[src/rtl/store_buffer.sv]
// Posted-write store buffer: aligns SB/SH/SW stores to byte lanes, queues them
// in a DEPTH-entry FIFO, drains over valid/ready and flags load-word hazards.
module sb_hazard_lane (
  input  logic        vld,
  input  logic [29:0] ent_word,
  input  logic [29:0] ld_word,
  output logic        hit
);
  assign hit = vld & (ent_word == ld_word);
endmodule

module store_buffer #(
  parameter int DEPTH = 4
) (
  input  logic                       clk,
  input  logic                       rst_n,
  input  logic                       st_valid,
  input  logic [31:0]                st_addr,
  input  logic [31:0]                st_data,
  input  logic [1:0]                 store_control,
  output logic                       st_ready,
  input  logic                       ld_valid,
  input  logic [31:0]                ld_addr,
  output logic                       ld_hazard,
  output logic                       mem_valid,
  output logic [31:0]                mem_addr,
  output logic [31:0]                mem_wdata,
  output logic [3:0]                 mem_wstrb,
  input  logic                       mem_ready,
  output logic                       st_error,
  output logic [$clog2(DEPTH):0]     count,
  output logic                       empty
);
  localparam int AW = $clog2(DEPTH);
  localparam int CW = AW + 1;

  typedef struct packed {
    logic [29:0] addr;
    logic [31:0] data;
    logic [3:0]  strb;
  } sb_entry_t;

  logic [AW-1:0]    head_q, head_d, tail_q, tail_d;
  logic [CW-1:0]    count_q, count_d;
  logic [DEPTH-1:0] vld_q, vld_d;
  logic             st_error_q, st_error_d;
  sb_entry_t        ent_q [DEPTH];
  sb_entry_t        fmt, head_e;
  logic             legal, full, push, pop;
  logic [DEPTH-1:0] hits;
  logic             ld_unused;

  assign ld_unused = ^ld_addr[1:0];

  always_comb begin
    fmt      = '0;
    fmt.addr = st_addr[31:2];
    fmt.data = st_data;
    legal    = 1'b0;
    case (store_control)
      2'b00: begin
        fmt.data = {4{st_data[7:0]}};
        fmt.strb = 4'b0001 << st_addr[1:0];
        legal    = 1'b1;
      end
      2'b01: begin
        fmt.data = {2{st_data[15:0]}};
        fmt.strb = st_addr[1] ? 4'b1100 : 4'b0011;
        legal    = ~st_addr[0];
      end
      2'b10: begin
        fmt.strb = 4'b1111;
        legal    = (st_addr[1:0] == 2'b00);
      end
      default: legal = 1'b0;
    endcase
  end

  // st_ready comes from registered count only, keeping mem_ready off its path
  assign full     = (count_q == CW'(DEPTH));
  assign empty    = (count_q == '0);
  assign st_ready = ~full;
  assign push     = st_valid & st_ready & legal;
  assign pop      = mem_valid & mem_ready;

  always_comb begin
    head_d     = pop  ? head_q + AW'(1) : head_q;
    tail_d     = push ? tail_q + AW'(1) : tail_q;
    count_d    = count_q + CW'(push) - CW'(pop);
    st_error_d = st_valid & st_ready & ~legal;
    vld_d      = vld_q;
    if (pop)  vld_d[head_q] = 1'b0;
    if (push) vld_d[tail_q] = 1'b1;
  end

  always_ff @(posedge clk or negedge rst_n) begin
    if (!rst_n) begin
      head_q     <= '0;
      tail_q     <= '0;
      count_q    <= '0;
      vld_q      <= '0;
      st_error_q <= 1'b0;
    end else begin
      head_q     <= head_d;
      tail_q     <= tail_d;
      count_q    <= count_d;
      vld_q      <= vld_d;
      st_error_q <= st_error_d;
    end
  end

  // storage needs no reset: outputs are masked while empty
  always_ff @(posedge clk) begin
    if (push) ent_q[tail_q] <= fmt;
  end

  assign head_e    = ent_q[head_q];
  assign mem_valid = ~empty;
  assign mem_addr  = empty ? 32'h0 : {head_e.addr, 2'b00};
  assign mem_wdata = empty ? 32'h0 : head_e.data;
  assign mem_wstrb = empty ? 4'h0  : head_e.strb;
  assign st_error  = st_error_q;
  assign count     = count_q;

  for (genvar i = 0; i < DEPTH; i++) begin : g_lane
    sb_hazard_lane u_lane (
      .vld      (vld_q[i]),
      .ent_word (ent_q[i].addr),
      .ld_word  (ld_addr[31:2]),
      .hit      (hits[i])
    );
  end

  assign ld_hazard = ld_valid & (|hits);
endmodule
[config.mk]
export PLATFORM = ihp-sg13g2
export DESIGN_NAME = store_buffer
export DESIGN_NICKNAME = d
export VERILOG_FILES = /design/src/rtl/store_buffer.sv
export SDC_FILE = /design/constraint.sdc
export NUM_CORES = 1
export LEC_CHECK = 0
export ABC_AREA = 1
export BUFFER_PORTS_ARGS = -buffer_cell sg13g2_buf_2
export CAP_MARGIN = 20
export CORE_MARGIN = 20
export CORE_UTILIZATION = 55
export CTS_CLUSTER_DIAMETER = 40
export DETAILED_ROUTE_END_ITERATION = 10
export PLACE_DENSITY = 0.77
export SETUP_SLACK_MARGIN = 0.2
export SLEW_MARGIN = 20
export SYNTH_ARGS = -nofsm -noshare
export SYNTH_HDL_FRONTEND = slang
export SYNTH_SLANG_ARGS = --single-unit
[constraint.sdc]
create_clock -name clk -period 2 [get_ports clk]
set_clock_uncertainty 0.05 [all_clocks]
set_input_delay 0.3 -clock clk [delete_from_list [all_inputs] [get_ports clk]]
set_output_delay 0.3 -clock clk [all_outputs]
set_load 0.05 [all_outputs]
==> impl_results.md, run 1 <==
- Status: finished clean
- FF/Latch Area: 0.01357 mm^2
- Area of the multi-input gates: 0.01138 mm^2
- Max Cap Violations: 0
- Peak supply drop: 0.01335 V
- Layout Nets: 2444
- Metal4 WL: 3.628 mm
- Worst-Margin Slew: 0.3188 ns
- First-pass DRT Iterations: 5
- Unrepaired setup endpoints after global routing: true
- Post-synthesis xor/xnor area fraction: 0.01926
- CP arrival: 1.41 ns
- Commonest cells in the netlist: 329 x nor2_1, 317 x nand2_1, 276 x dfrbpq_1
- Clock tree from TritonCTS: done
- ANT nets after route: 0
- Count leader, synth: nor2_1
- Rel. slew slack: 0.8729
- Clock Latency Late Sink: 0.33 ns
- Share of layout cells above drive strength 1: 0.1897
- Post-synthesis mux area share: 0.05617
- Final hold slack: 0.08986 ns
- Max FO, Critical Path: 7
- # DRC: 0
- Routed vias: 13710
- R2R Setup Slk: 0.40 ns
- Flops & latches, synth: 276
- # H-tree levels: 3
- Hold Buf Count CTS: 0
- Area Overhead vs Synth: 30.89%
- Worst hold path type: in -> reg
- Detail Placement HPWL: 51.61 mm
- Initial antenna violation count: 0
- Final hold vios: 0
- Pwr per Cell Area: 873.3 mW/mm^2
- Initial DRC count: 947
- Fin Setup TNS: 0 ns
- GRT Overall Usage: 0.1227
- CTS buffer count: 61
- Vias per inst: 5.751
- Critical path class: reg -> out
- Cell Rows: 58
- Fraction of the mapped netlist area in simple logic gates: 0.1959
- Synthesized area per cell: 15.37 um^2
- Worst flop-to-flop path startpoint: count[1]
- Largest family of logic cells by synthesized area: simple AND/OR/NAND/NOR gates
- Die Height: 262.1 um
- Max-fanout violation count: 0
- Syn Inst Count: 1765
- Worst Path Required: 1.65 ns
- Synth Warn #: 1
- Initial Utilization: 0.5581
- Buffers added on ports: 174
- Slew Viols, Final: 0
- Worst setup path startpoint: head_q[0]
- Largest net degree at the start of global routing: 9
- Distinct cell type count after synthesis: 26
- WL Metal2: 33.11 mm
- Mapped cell area: 0.02713 mm^2
- First-pass GRT wire length: 98.13 mm
- Fillers: 2143
- Top layer in use: Metal5
- Final min period: 1.757 ns
- GP Congestion: 0.5552
- GRT overflow: 0
- Drt wl/cell: 28.18 um
- Vias in the first global route: 13630
- CP Launch Type: flip-flop
- Synth Flop Type: dfrbpq_1
- CTS Buffer Depth: 3
- Static Leak: 1109 nW
- Largest cells by area after synthesis: dfrbpq_1 50%, nor2_1 8.8%, nand2_1 8.5%
- Cell taking the most area after synthesis: dfrbpq_1
- Tap cells: 0
- Ant diodes: 0
- Root buffer cell: buf_8
- IO Count: 179
- Routed WL: 67.16 mm
- Max Freq: 569.1 MHz
- Seq/Total Area, Yosys: 0.4983
- Post-synthesis compound-gate area fraction: 0.1384
- Die Area: 0.06870 mm^2
- Final setup viols: 0
- Num Clock Sinks: 276
- CP endpoint kind: primary output
- Die X: 262.1 um
- Fin crit share: 0.8786
- Placeable Area: 0.04862 mm^2
- Yosys top cell area share: 0.4983
- Clock-pin transition on the worst setup and hold timing paths: 0.03 ns
- WL Metal3: 30.31 mm
- Hold path startpoint: st_addr[26]
-- worst max-delay path, stage by stage, from the launching register on --
cell and delay, ns:
dfrbpq_2 0.23, inv_4 0.07, nor2_2 0.15, buf_8 0.13, buf_1 0.11, a221oi_1 0.14, nor2_1 0.10, buf_4 0.15
-- placed cells by master, fill, tap and decap left out, drive strengths merged --
| cell | count |
|---|---|
| nor3 | 3 |
| dfrbpq | 276 |
| a221oi | 66 |
| a22oi | 1 |
| nand2 | 320 |
| nor2 | 332 |
| inv | 198 |
| tielo | 2 |
| buf | 436 |
| nand3b | 2 |
| nand2b | 3 |
| a21oi | 91 |
| nor2b | 31 |
| o21ai | 216 |
| mux2 | 84 |
| tiehi | 264 |
| xor2 | 12 |
| xnor2 | 24 |
| nand3 | 22 |
-- final cells by class --
class,instances,area share
multi-input combinational,1207,0.3205
clock buffer,81,0.09365
tie,266,0.05436
inverter,174,0.02779
clock inverter,24,0.005160
sequential,276,0.3822
timing repair buffer,355,0.1164
-- power by group --
group | internal, mW | total, mW | switching (mW)
Sequential | 11.1 | 12.4 | 1.33
Combinational | 4.59 | 11.1 | 6.53
Clock | 5.33 | 7.49 | 2.15
Total | 21.0 | 31.0 | 10.0
-- routing by layer --
layer / up-vias / global-route usage
Metal3: 518 / 0.2029
Metal4: 12 / 0.003783
Metal5: - / 0
Metal2: 6281 / 0.2939
Metal1: 6894 / -
-- final timing paths --
check                      depth (start not counted)       endpoint
max                                                7  mem_wdata[16]
min                                                3   ent_q[3][60]
max reg2reg                                        9   ent_q[3][38]
min reg2reg                                        2    ent_q[0][4]
max in group asynchronous                          2      tail_q[1]
min in group asynchronous                          1       count[0]
-- cell families after synthesis --
logic type | count (synthesis)
xor+xnor | 36
simple gates | 713
compound gates | 374
other cells | 2
mux | 84
buf+inv | 280
flops | 276
-- metrics by stage --
| stage | setup WS (ns) | util | total power, mW | std cells | cell area [um^2] |
|---|---|---|---|---|---|
| 2_1_floorplan | 0.3072 | - | 18.22 | 2029 | 29050 |
| 3_3_place_gp | 0.2415 | 0.6246 | 21.08 | 2257 | 30370 |
| 3_5_place_dp | 0.1554 | 0.6246 | 21.36 | 2257 | 30370 |
| 4_1_cts | 0.1736 | 0.7059 | 29.49 | 2362 | 34320 |
| 5_1_grt | 0.1154 | 0.7304 | 32.16 | 2383 | 35510 |
| 6_report | 0.2428 | 0.7304 | 31.01 | 2383 | 35510 |
-- what timing repair did --
action / CTS / global route
setup buffers: 0 / 21
setup endpoints to repair: 67 / 81
pin swaps: 8 / 48
resized for setup: 101 / 192
-- flip-flops by register name (all words and copies together), names as in the netlist --
register	flops
count	3
vld_q	4
tail_q	2
st_error	1
head_q	2
ent_q	264
No activity file was read; power rests on OpenSTA's default activity.
==> inputs of run 2 (changes only) <==
Settings changed: SYNTH_HIERARCHICAL set to 1.
==> run 2 against run 1 <==
Clock-buffer cell count unchanged. Combinational power up 4%. Power grew 1.5%. Sequential share of layout area down 0.78 points. Largest cell class unchanged. Sequential cell count did not move. Wire length is 5.8% lower. First-iteration DRC count decreased by 13%. Maximum frequency down 0.76%. Synthesized cell count rose by 2.7%. Global-route usage is 0.98 points lower. Clock power down 0.9%. Largest power group unchanged. Via count decreased by 1.8%.
==> impl_results.md, run 2 <==
- Max FO, Critical Path: 8 (+1)
- Final hold slack: 0.1214 ns (+0.03153 ns)
- Max Freq: 564.8 MHz (-0.76%)
- Pint: 21.24 mW (+1.2%)
- Final Worst Setup Slack: 0.2294 ns (-0.01339 ns)
- CP Launch Type: flip-flop
- Buffers added on ports: 174 (unchanged)
- Worst flop-to-flop path startpoint: count[1]
- Max incr delay on CP: 0.22 ns (about the same)
- GRT Overall Usage: 0.1129 (-0.009809)
- Yosys top cell area share: 0.4776 (-0.02070)
- Initial antenna violation count: 0 (unchanged)
- Clock tree from TritonCTS: done
- Seq/Total Area, Yosys: 0.4776 (-0.02070)
- Static Leak: 1184 nW (+6.8%)
- Critical path class: reg -> out
- Final hold vios: 0 (unchanged)
- Mapped cell area: 0.02831 mm^2 (+4.3%)
- CP most frequent cell: buf_8
- R2R Setup Slk: 0.41 ns (about the same)
- Status: finished clean
- Area Overhead vs Synth: 27.82%
- Vias in the first global route: 13300 (-2.4%)
- Synth Flop Type: dfrbpq_1
- Initial Utilization: 0.5603 (+0.002187)
- Max Cap Violations: 0 (unchanged)
- Worst Path Required: 1.65 ns (about the same)
- Root buffer cell: buf_8
- Clock Latency Late Sink: 0.34 ns (about the same)
- CTS Buffer Depth: 3 (unchanged)
- GRT overflow: 0 (unchanged)
- Reg with most FFs: ent_q
- FF/Latch Area: 0.01354 mm^2 (-0.20%)
- Pwr per Cell Area: 870.2 mW/mm^2 (-0.36%)
- Ant diodes: 0 (unchanged)
- Final core area utilization: 0.7161 (-0.01431)
- Largest cells by area after synthesis: dfrbpq_1 48%, nand2_1 8.5%, nor2_1 6.4%
- Unrepaired setup endpoints after global routing: true
- Max-fanout violation count: 0 (unchanged)
- Worst-Margin Slew: 0.3635 ns (+0.04474 ns)
- Fin Setup TNS: 0 ns (unchanged)
- # DRC: 0 (unchanged)
- GP Congestion: 0.5332 (-4.0%)
- Commonest cells in the netlist: 330 x nand2_1, 276 x dfrbpq_1, 248 x nor2_1
- Routed WL: 63.28 mm (-5.8%)
- CTS buffer count: 65 (+6.6%)
- CP arrival: 1.42 ns (about the same)
- Most frequent cells in the layout: 322 x nand2_1, 264 x tiehi, 263 x dfrbpq_1, 219 x nor2_1, 175 x inv_1
- Fin crit share: 0.8853 (+0.006694)
- Area of the multi-input gates: 0.01201 mm^2 (+5.5%)
- CP top delay family: buffers and inverters
- Rel. slew slack: 0.8550 (-0.01784)
- Switching share of power: 0.3253 (+0.002478)
- Routed vias: 13460 (-1.8%)
- First-pass GRT wire length: 94.99 mm (-3.2%)
- Most common cell after layout, fill and taps aside: nand2_1
- WP buf/inv: 3 (-1)
- Peak supply drop: 0.02806 V (+110%)
- Die X: 266.9 um (+1.8%)
- Share of layout cells above drive strength 1: 0.2384 (+0.04869)
- Distinct cell type count after synthesis: 30 (+15%)
- Syn Inst Count: 1813 (+2.7%)
- CP endpoint kind: primary output
- IO Count: 179 (unchanged)
- Die Height: 266.9 um (+1.8%)
- Comb power frac: 0.366 (+0.007)
- Largest net degree at the start of global routing: 9 (unchanged)
- Num Clock Sinks: 276 (unchanged)
- Drt wl/cell: 26.05 um (-7.6%)
- Flops & latches, synth: 276 (unchanged)
- Synthesized area per cell: 15.61 um^2 (+1.6%)
- Final min period: 1.771 ns (+0.01339 ns)
- Vias per inst: 5.541 (-3.6%)
- First-pass DRT Iterations: 5 (unchanged)
- Slew Viols, Final: 0 (unchanged)
- Cell Rows: 59 (+1.7%)
- CP cell instances: nor2_2 -> buf_8 -> buf_4 -> nand2_1 -> o21ai_1 -> a221oi_1 -> nor2_1 -> buf_8
- Synth Warn #: 7 (+6)
- Tap cells: 0 (unchanged)
- Die Area: 0.07122 mm^2 (+3.7%)
- Placeable Area: 0.05053 mm^2 (+3.9%)
- Max reg flops: 264 (unchanged)
- Setup WS pre-CTS: 0.2915 ns (+0.1361 ns)
- R2r endpoint: ent_q[0][5]
- # H-tree levels: 3 (unchanged)
- ANT nets after route: 0 (unchanged)
- Worst hold path type: in -> async
- R2R depth: 9 (unchanged)
- Sequential Power Share: 0.398 (-0.002)
- Slowest CP cell: dfrbpq_2
- Count leader, synth: nand2_1
- Layout Nets: 2490 (+1.9%)
- Final setup viols: 0 (unchanged)
- Clock-pin transition on the worst setup and hold timing paths: 0.03 ns (about the same)
- Detail Placement HPWL: 48.79 mm (-5.5%)
- Power share of the clock group: 0.236 (-0.005)
- Sw power: 10.24 mW (+2.3%)
- Fillers: 2304 (+7.5%)
- Initial DRC count: 821 (-13%)
- Cell taking the most area after synthesis: dfrbpq_1
==> run 2: kinds of logic (layout without fill, tap and decap cells) <==
group                     after synthesis  count (layout)  synth area share
muxes                                  84              84           0.05416
DFF                                   276             276            0.4776
xor gates and xnor gates               42              42           0.02154
AOI/OAI and AO/OA                     347             347            0.1336
buffers and inverters                 309             661            0.1028
and+or+nand+nor                       753             753            0.2097
other                                   2             266         0.0005128
==> run 2: per-stage QoR <==
stage,total power [mW],std cells,cell area [um^2]
floorplan,19.18,2077,30220
global placement,21.88,2305,31400
detailed placement,22.22,2305,31400
CTS,29.93,2417,35110
global route,32.80,2429,36180
finish,31.49,2429,36180
==> run 2: power groups by stage <==
stage | registers, mW | logic, mW | clock network, mW
final | 12.5 | 11.5 | 7.42
after global routing | 12.8 | 12.4 | 7.65
after CTS | 12.5 | 10.0 | 7.42
after detailed placement | 12.5 | 9.70 | 0
after global placement | 12.4 | 9.47 | 0
after floorplan | 12.1 | 7.11 | 0
==> run 2: layout make-up <==
class | instances | area share
Tie cell | 266 | 0.05335
Timing Repair Buffer | 339 | 0.1090
Clock buffer | 81 | 0.09071
Multi-Input combinational cell | 1226 | 0.3319
Sequential cell | 276 | 0.3743
Inverter | 213 | 0.03535
Clock inverter | 28 | 0.005415
==> run 2: how the worst max path moves through the flow <==
stage                     start       endpoint  slack (ns)  cells after the start
5_1_grt               head_q[1]   mem_wdata[3]        0.14                      8
4_1_cts               head_q[0]  mem_wdata[22]        0.18                      8
3_3_place_gp   store_control[1]   ent_q[0][11]        0.31                     11
3_5_place_dp   store_control[1]    ent_q[0][5]        0.29                     11
2_1_floorplan          count[1]   mem_addr[15]        0.32                      5
6_report              head_q[1]   mem_wdata[3]        0.23                      8
==> run 2: what timing repair did <==
action | CTS | global route
pin swaps | 6 | 26
setup endpoints to repair | 68 | 67
hold buffers | 0 | 0
resized for setup | 60 | 165
setup buffers | 3 | 12
==> run 2: routing by layer <==
layer | track usage | routed length (um) | vias up
Metal5 | 0 | 25 | -
Metal4 | 0.003673 | 2662 | 6
Metal1 | - | - | 6962
Metal3 | 0.1682 | 26130 | 368
Metal2 | 0.2937 | 34460 | 6124
==> inputs of run 3 (changes only) <==
Settings changed: CTS_CLUSTER_SIZE set to 7, GPL_ROUTABILITY_DRIVEN set to 0.
Clock period 2 ns to 2.1 ns, I/O delays scaled along.
==> run 3 against run 2 <==
Via count increased by 1.2%. First-iteration DRC count decreased by 7.9%. Sequential cell count unchanged. Die area is the same. The run now ends with fanout limit unresolved. Final area up 0.26%. Worst setup slack better by 0.025 ns. Non-clock buffer count decreased by 9. Worst hold slack worse by 0.032 ns. Critical path type unchanged. Power is 3.8% lower. Largest cell class unchanged. Sequential share of layout area fell by 0.082 points. Global-route usage rose by 0.17 points. Combinational power down 12%.
==> impl_results.md, run 3 (same netlist as run 2, synthesis figures left out) <==
- Unrepaired setup endpoints after global routing: true
- CTS buffer count: 75 (+15%)
- Num Clock Sinks: 276 (unchanged)
- CP arrival: 1.48 ns (+0.06 ns)
- Fin Setup TNS: 0 ns (unchanged)
- # H-tree levels: 4 (+1)
- Detail Placement HPWL: 48.22 mm (-1.2%)
- Slew Viols, Final: 0 (unchanged)
- Clock-pin transition on the worst setup and hold timing paths: 0.02 ns (about the same)
- Layout Nets: 2491 (+0.040%)
- ANT nets after route: 0 (unchanged)
- Most frequent cells in the layout: 322 x nand2_1, 264 x tiehi, 260 x dfrbpq_1, 230 x nor2_1, 186 x buf_2
- FF/Latch Area: 0.01355 mm^2 (about the same)
- Ant diodes: 0 (unchanged)
- Initial antenna violation count: 0 (unchanged)
- Max FO, Critical Path: 8 (unchanged)
- Die Height: 266.9 um (unchanged)
- Die X: 266.9 um (unchanged)
- Peak supply drop: 0.01392 V (-50%)
- Static Leak: 1178 nW (-0.53%)
- Worst Path Required: 1.74 ns (+0.09 ns)
- GRT overflow: 0 (unchanged)
- Area of the multi-input gates: 0.01197 mm^2 (-0.33%)
- Pwr per Cell Area: 835.1 mW/mm^2 (-4.0%)
- Vias per inst: 5.609 (+1.2%)
- Largest net degree at the start of global routing: 17 (+8)
- Max Cap Violations: 0 (unchanged)
- Cells after DPL: 2303 (-0.087%)
- Final setup viols: 0 (unchanged)
- Area of all placed cells without fillers: 0.03628 mm^2 (+0.26%)
- Vias in the first global route: 13460 (+1.2%)
- Metal4 WL: 3.171 mm (+19%)
- Non-Filler Instances: 2428 (-0.041%)
- Critical path class: reg -> out
- Most common cell after layout, fill and taps aside: nand2_1
- Placeable Area: 0.05053 mm^2 (unchanged)
- Final core area utilization: 0.7180 (+0.001867)
- Status: complete, but fails checks
- Area Overhead vs Synth: 28.16%
- Cell Rows: 59 (unchanged)
- First-pass GRT wire length: 96.02 mm (+1.1%)
- Initial DRC count: 756 (-7.9%)
- # DRC: 0 (unchanged)
- Final min period: 1.846 ns
- Drt wl/cell: 26.29 um (+0.89%)
- Max-fanout violation count: 1 (+1)
- IO Count: 179 (unchanged)
- Worst-Margin Slew: 0.4313 ns (+0.06777 ns)
- Tap cells: 0 (unchanged)
- Final hold vios: 0 (unchanged)
- Fillers: 2336 (+1.4%)
- Buffers added on ports: 174 (unchanged)
- CP Launch Type: flip-flop
- GRT Overall Usage: 0.1146 (+0.001699)
- Reg with most FFs: ent_q
- WL Metal2: 34.62 mm (+0.46%)
- Routed vias: 13620 (+1.2%)
- Worst hold path type: in -> async
- Rel. slew slack: 0.8280 (-0.02703)
- Top layer in use: Metal5
- Clock tree from TritonCTS: done
- Max reg flops: 264 (unchanged)
- Max Freq: 541.8 MHz
- Post-placement cell area: 0.03145 mm^2 (+0.16%)
- Clock Latency Late Sink: 0.39 ns (+0.05 ns)
- WL Metal3: 26.02 mm (-0.41%)
- Initial Utilization: 0.5603 (unchanged)
- CP endpoint kind: primary output
- CTS Buffer Depth: 3 (unchanged)
- First-pass DRT Iterations: 5 (unchanged)
- Failing checks: fanout limit
- Routed WL: 63.82 mm (+0.85%)
- Root buffer cell: buf_8
- Share of layout cells above drive strength 1: 0.2385 (about the same)
- Fin crit share: 0.8789
- Die Area: 0.07122 mm^2 (unchanged)
run 3: power breakdown:
group | switching, mW | internal (mW)
Clock | 2.24 | 6.05
Combinational | 6.18 | 3.87
Sequential | 1.37 | 10.6
Total | 9.78 | 20.5
run 3: final cells by class:
class	count	area share
clock buffer	92	0.1090
tie	266	0.05321
inverter	213	0.03516
sequential	276	0.3735
timing repair buffer	330	0.09447
clock inverter	25	0.004701
multi-input combinational	1226	0.3299
run 3: timing repair:
item | 4_1_cts | 5_1_grt
hold buffers | 0 | 0
cloned | 0 | 0
pin swaps | 3 | 14
resized for setup | 55 | 88
setup endpoints to repair | 68 | 66
setup buffers | 3 | 5
run 3: worst max-delay path, stage by stage (launching register included):
cell      delay [ns]
dfrbpq_2        0.23
nor2_2          0.09
buf_2           0.12
buf_4           0.12
a221oi_1        0.30
nor2_2          0.12
buf_8           0.11
run 3: metal layers:
metal,global-route usage,vias to the layer above
Metal4,0.005299,2
Metal2,0.2988,6193
Metal5,0,-
Metal1,-,6973
Metal3,0.1690,451
run 3: metrics by stage:
stage                     power, mW  hold slack, ns  worst slack [ns]
final                         30.30         0.08912            0.2543
after global routing          31.59         0.06064            0.1483
after CTS                     29.82         0.06868            0.1947
after detailed placement      21.18          0.2345            0.2482
after global placement        20.88          0.2276            0.2925
after floorplan               18.26          0.2179            0.4027
run 3: worst paths after layout:
check | startpoint | cells past startpoint | slack [ns] | endpoint
max | head_q[1] | 6 | 0.25 | mem_wdata[4]
max reg2reg | count[1] | 8 | 0.42 | ent_q[0][38]
min reg2reg | ent_q[2][7] | 2 | 0.24 | ent_q[2][7]
min in group clk | st_addr[5] | 3 | 0.11 | ent_q[1][39]
min | rst_n | 1 | 0.09 | head_q[1]
max in group asynchronous | rst_n | 2 | 1.62 | count[0]
